$ cat src/rtl/penc_rr_arbiter_4req_if.sv
// Request/grant bundle between four requesters and the round-robin arbiter.
// master = requester side, slave = arbiter side.
interface penc_rr_arbiter_4req_if;
  logic [3:0] req;
  logic [3:0] gnt;
  logic [1:0] gnt_idx;
  logic       gnt_val;

  modport master (output req, input gnt, gnt_idx, gnt_val);
  modport slave  (input req, output gnt, gnt_idx, gnt_val);
endinterface

$ cat src/rtl/penc_rr_arbiter_4req.sv
// Four-way round-robin arbiter with a bounded grant hold time.
// Grant outputs are registered; release and re-arbitration happen on the same edge.
module penc_rr_arbiter_4req #(
  parameter int unsigned MAX_HOLD = 4  // legal range 1..15
) (
  input  logic                         clk,
  input  logic                         reset,
  penc_rr_arbiter_4req_if.slave        bus
);

  typedef enum logic {IDLE, BUSY} mode_t;

  localparam logic [3:0] HOLD_LIM = 4'(MAX_HOLD);

  mode_t      r_mode;
  logic [1:0] r_ptr;
  logic [1:0] r_cur;
  logic [3:0] r_cnt;
  logic [3:0] r_gnt;
  logic [1:0] r_gnt_idx;
  logic       r_gnt_val;

  mode_t      w_mode_nxt;
  logic [1:0] w_ptr_nxt;
  logic [1:0] w_cur_nxt;
  logic [3:0] w_cnt_nxt;
  logic       w_rel;
  logic [2:0] w_arb;

  // Returns {found, index}; offsets are scanned highest first so the
  // lowest offset from ptr is written last and wins.
  function automatic logic [2:0] f_arb(input logic [3:0] req, input logic [1:0] ptr);
    logic [2:0] res;
    logic [1:0] idx;
    res = '0;
    for (int k = 3; k >= 0; k--) begin
      idx = ptr + 2'(k);
      if (req[idx]) res = {1'b1, idx};
    end
    return res;
  endfunction

  always_comb begin
    // NOTE: every always_comb output gets a default first so no path leaves
    // it unassigned, which would otherwise infer a latch.
    w_mode_nxt = r_mode;
    w_cur_nxt  = r_cur;
    w_cnt_nxt  = r_cnt;
    w_rel      = (r_mode == BUSY) && (!bus.req[r_cur] || (r_cnt == HOLD_LIM));
    w_ptr_nxt  = w_rel ? r_cur + 2'd1 : r_ptr;
    // Arbitrate with the post-release pointer so handoff has no idle bubble.
    w_arb      = f_arb(bus.req, w_ptr_nxt);

    if ((r_mode == IDLE) || w_rel) begin
      if (w_arb[2]) begin
        w_mode_nxt = BUSY;
        w_cur_nxt  = w_arb[1:0];
        w_cnt_nxt  = 4'd1;
      end else begin
        w_mode_nxt = IDLE;
        w_cnt_nxt  = 4'd0;
      end
    end else begin
      w_cnt_nxt = r_cnt + 4'd1;
    end
  end

  always_ff @(posedge clk) begin
    // NOTE: sequential state uses non-blocking assignments so every register
    // samples pre-edge values regardless of statement order.
    if (reset) begin
      r_mode    <= IDLE;
      r_ptr     <= 2'd0;
      r_cur     <= 2'd0;
      r_cnt     <= 4'd0;
      r_gnt     <= 4'b0000;
      r_gnt_idx <= 2'd0;
      r_gnt_val <= 1'b0;
    end else begin
      r_mode    <= w_mode_nxt;
      r_ptr     <= w_ptr_nxt;
      r_cur     <= w_cur_nxt;
      r_cnt     <= w_cnt_nxt;
      r_gnt     <= (w_mode_nxt == BUSY) ? (4'b0001 << w_cur_nxt) : 4'b0000;
      r_gnt_idx <= (w_mode_nxt == BUSY) ? w_cur_nxt : 2'd0;
      r_gnt_val <= (w_mode_nxt == BUSY);
    end
  end

  assign bus.gnt     = r_gnt;
  assign bus.gnt_idx = r_gnt_idx;
  assign bus.gnt_val = r_gnt_val;

endmodule

$ cat src/flat_wrapper.sv
// flat-port wrapper written by rule: the top's interface ports become plain ports
module penc_rr_arbiter_4req_flat 
#(
  parameter int unsigned MAX_HOLD = 4                      
)
  (clk, reset, bus_req, bus_gnt, bus_gnt_idx, bus_gnt_val);
  penc_rr_arbiter_4req_if bus_i ();
  input  logic clk;
  input  logic reset;
  input wire logic [$bits(bus_i.req)-1:0] bus_req;
  output wire logic [$bits(bus_i.gnt)-1:0] bus_gnt;
  output wire logic [$bits(bus_i.gnt_idx)-1:0] bus_gnt_idx;
  output wire logic [$bits(bus_i.gnt_val)-1:0] bus_gnt_val;
  assign bus_i.req = bus_req;
  assign bus_gnt = bus_i.gnt;
  assign bus_gnt_idx = bus_i.gnt_idx;
  assign bus_gnt_val = bus_i.gnt_val;
  penc_rr_arbiter_4req #(.MAX_HOLD(MAX_HOLD)) u_core (.clk(clk), .reset(reset), .bus(bus_i));
endmodule
$ cat config.mk
export PLATFORM = asap7
export DESIGN_NAME = penc_rr_arbiter_4req_flat
export DESIGN_NICKNAME = d
export VERILOG_FILES = /design/src/rtl/penc_rr_arbiter_4req_if.sv /design/src/rtl/penc_rr_arbiter_4req.sv /design/src/flat_wrapper.sv
export SDC_FILE = /design/constraint.sdc
export NUM_CORES = 1
export LEC_CHECK = 0
export ABC_AREA = 1
export BUFFER_PORTS_ARGS = -buffer_cell BUFx4_ASAP7_75t_R
export CAP_MARGIN = 40
export CORE_UTILIZATION = 37
export CORNER = BC
export DETAILED_ROUTE_END_ITERATION = 8
export HOLD_SLACK_MARGIN = 8.0
export PLACE_DENSITY = 0.59
export SLEW_MARGIN = 20
export SYNTH_ARGS = -nofsm -noshare
export SYNTH_HDL_FRONTEND = slang
export SYNTH_SLANG_ARGS = --single-unit
$ cat constraint.sdc
# times in ps, capacitances in fF
create_clock -name clk -period 250 [get_ports clk]
set_clock_uncertainty 5 [all_clocks]
set_input_delay 12.5 -clock clk [delete_from_list [all_inputs] [get_ports clk]]
set_output_delay 12.5 -clock clk [all_outputs]
set_load 5 [all_outputs]
==> impl_metrics.env <==
export IMPL_status="complete, but fails checks"
export IMPL_violations="negative setup slack"
export IMPL_wl_m4_microns=6
export IMPL_internal_power_uw=492
export IMPL_first_iter_violations=5
export IMPL_cts_buffers=3
export IMPL_gp_congestion=0.488
export IMPL_worstHoldPathType="primary input to register"
export IMPL_finalHoldViolations=0
export IMPL_power_density_nw_per_um2=39800
export IMPL_drtPass1Iterations=3
export IMPL_drt_total_wl_microns=301
export IMPL_max_slew_margin_pct=86.1
export IMPL_diodes=0
export IMPL_die_width_microns=8.69
export IMPL_die_h_microns=8.69
export IMPL_timing_final_max_slew_violations=0
export IMPL_whs_ps=12.5
export IMPL_drive_gt1_share_pct=42.6
export IMPL_ys_types=21
export IMPL_wl_m2_microns=117
export IMPL_rsz0062_at_grt="true"
export IMPL_dp_hpwl_microns=261
export IMPL_grt_pass1_vias=1281
export IMPL_final_cell_count_no_fill=245
export IMPL_grt_first_pass_wirelength_microns=520
export IMPL_finalSetupTns_ps=-164
export IMPL_critPathSlowestCell="DFFHQNx1"
export IMPL_crit_type="register to register"
export IMPL_via_count=1266
export IMPL_swShare_pct=46.8
export IMPL_clock_path_buffers=2
export IMPL_gr_total_overflow=0
export IMPL_rows=24
export IMPL_syn_area_per_cell_sq_um=0.113
export IMPL_ioPinCount=13
export IMPL_final_util_pct=54.0
export IMPL_crit_top_cell="OAI21x1"
export IMPL_highest_layer="M5"
export IMPL_crit_start="u_core.r_cur[0]"
export IMPL_cp_data_required_time_ps=269
export IMPL_p_seq_share_pct=16.1
export IMPL_yosysSeqAreaShare_pct=26.4
export IMPL_dp_cells=235
export IMPL_die_area_sq_um=75.5
export IMPL_route_m3_wl_microns=164
export IMPL_ys_ff_latch=15
export IMPL_max_stage_delay_ps=40
export IMPL_core_sq_um=43.0
export IMPL_cts_tree="built"
export IMPL_start_kind="register"
export IMPL_fmax_mhz=3670
export IMPL_crit_fanout=5
export IMPL_synthToLayoutAreaGrowth_pct=40.4
export IMPL_ir_worst_vdd_uv=5720
export IMPL_cp_arrival_ps=292
export IMPL_ys_warn_count=1
export IMPL_power_leakage_uw=0.0155
export IMPL_nNetsFinal=204
export IMPL_via_per_inst=5.17
export IMPL_drc=0
export IMPL_path_delay_family="simple AND/OR/NAND/NOR gates"
export IMPL_crit_buf_inv=5
export IMPL_finalCritPeriodShare_pct=109
export IMPL_grt_usage_pct=5.30
export IMPL_cts_sinks=15
export IMPL_crit_reg2reg_launch="u_core.r_cur[0]"
export IMPL_initial_core_util_pct=38.5
export IMPL_synthTopCellsByArea="DFFHQNx1, AOI21x1, NAND2x1"
export IMPL_setup_ws_ps=-22.5
export IMPL_worst_pin_slew_ps=44.6
export IMPL_syn_nets=153
export IMPL_clkLatencyLatePin_ps=32
export IMPL_netlist_area_sq_um=16.6
export IMPL_fin_crit_ps=272
export IMPL_grt_max_degree=10
export IMPL_wl_per_cell_microns=1.23
export IMPL_clk_pin_slew_ps=21
export IMPL_drv_cap=0
export IMPL_yosysTopAreaCell="DFFHQNx1"
export IMPL_combPwrFrac_pct=75.9
export IMPL_hp_start="reset"
export IMPL_htree_levels=1
export IMPL_p_sw_uw=433
export IMPL_critPathCaptureType="register"
export IMPL_p_clk_share_pct=8.0
export IMPL_netlist_instances=147
export IMPL_pre_cts_ws_ps=-25.8
export IMPL_ctsRootBufferMaster="BUFx2"
export IMPL_cp_cell_sequence="BUFx6f -> INVx6 -> NOR2x2 -> NOR2x1 -> OAI21x1 -> NAND3x1 -> BUFx3 -> AOI21x1 -> OA21x2 -> INVx2 -> NAND2x2 -> INVx2 -> OAI21x1 -> OAI21x1 -> NAND2x2 -> NOR2x1"
export IMPL_setup_viol_count_final=8
export IMPL_antenna_left=0
export IMPL_io_buffers=12
export IMPL_synth_top_area_share_pct=26.4
[stage by stage]
step,power (uW),instance area (sq um)
after global routing,958,23.3
after detailed placement,809,21.7
final,924,23.3
after global placement,803,21.7
after CTS,921,23.0
after floorplan,645,16.6
[worst paths after layout]
kind / depth (start not counted) / slack, ps / to
setup / recovery: 16 / -22 / u_core.bus.gnt[1]
hold / removal: 4 / 12 / u_core.r_ptr[0]
setup reg to reg: 16 / -22 / u_core.bus.gnt[1]
hold reg to reg: 2 / 51 / u_core.r_cnt[0]
[per-layer routing]
layer / GRT usage, % / vias up
M1: - / 551
M2: 10.5 / 672
M3: 11.8 / 29
M4: 0.648 / 14
M5: 2.49 / 0
M6: 0 / 0
M7: 0 / -
[tightest hold or removal path: stages]
cell    delay [ps]
BUFx2           10
BUFx4           16
BUFx2           15
NOR2x1           8
[placed cells by master (no fill, tap or decap)]
cell type | Yosys | final
BUFx3 | 1 | 31
INVx1 | 29 | 26
NAND2x1 | 21 | 18
AOI21x1 | 17 | 17
DFFHQNx1 | 15 | 15
NOR2x1 | 16 | 14
OAI21x1 | 13 | 13
BUFx4 | 0 | 12
NAND2x2 | 5 | 8
AND2x2 | 6 | 6
BUFx2 | 1 | 5
INVx2 | 1 | 4
OA21x2 | 4 | 4
AND3x1 | 4 | 4
BUFx6f | 1 | 4
NOR2x2 | 1 | 3
NAND3x1 | 4 | 3
XOR2x2 | 3 | 3
AO21x1 | 2 | 2
OR4x1 | 1 | 1
INVx6 | 0 | 1
NAND3x2 | 0 | 1
XNOR2x2 | 1 | 1
BUFx12 | 0 | 1
[cell usage after synthesis]
cell type	instances
AND2x2	6
AND3x1	4
AO21x1	2
AOI21x1	17
BUFx2	1
BUFx3	1
BUFx6f	1
DFFHQNx1	15
INVx1	29
INVx2	1
INVx5	1
NAND2x1	21
NAND2x2	5
NAND3x1	4
NOR2x1	16
NOR2x2	1
OA21x2	4
OAI21x1	13
OR4x1	1
XNOR2x2	1
XOR2x2	3
[cell type report]
type,count,area (sq um)
Tap cell,48,1.40
Timing Repair Buffer,49,4.67
Clock buffer,4,0.452
Inverter,31,1.49
Multi-Input combinational cell,98,10.9
Sequential cell,15,4.37
Fill cell,255,19.8
[registers in the layout (all words and copies together) (netlist names)]
name / count
u_core.bus.gnt: 4
u_core.bus.gnt_idx: 2
u_core.r_cnt: 4
u_core.r_cur: 2
u_core.r_mode: 1
u_core.r_ptr: 2
[power groups by stage]
stage          clock (uW)  sequential [uW]  combinational (uW)
6_report             73.7              149                 702
5_1_grt              77.7              150                 731
4_1_cts              74.7              149                 697
3_5_place_dp            0              153                 656
3_3_place_gp            0              153                 650
2_1_floorplan           0              152                 492
[cells by family (layout without fill, tap and decap cells)]
group | count (synthesis) | after routing | synth area share [%]
and+or+nand+nor | 58 | 58 | 34.6
AOI/OAI and AO/OA | 36 | 36 | 24.6
buffers and inverters | 34 | 84 | 10.5
DFF | 15 | 15 | 26.4
xor gates and xnor gates | 4 | 4 | 3.87
[timing repair]
action,4_1_cts,5_1_grt
setup buffers,3,1
pin swaps,25,20
endpoints found under the hold margin,6,0
hold buffers,2,0
setup endpoints to repair,8,8
gates resized for setup,8,3
Power figures use the tool's default switching activity.
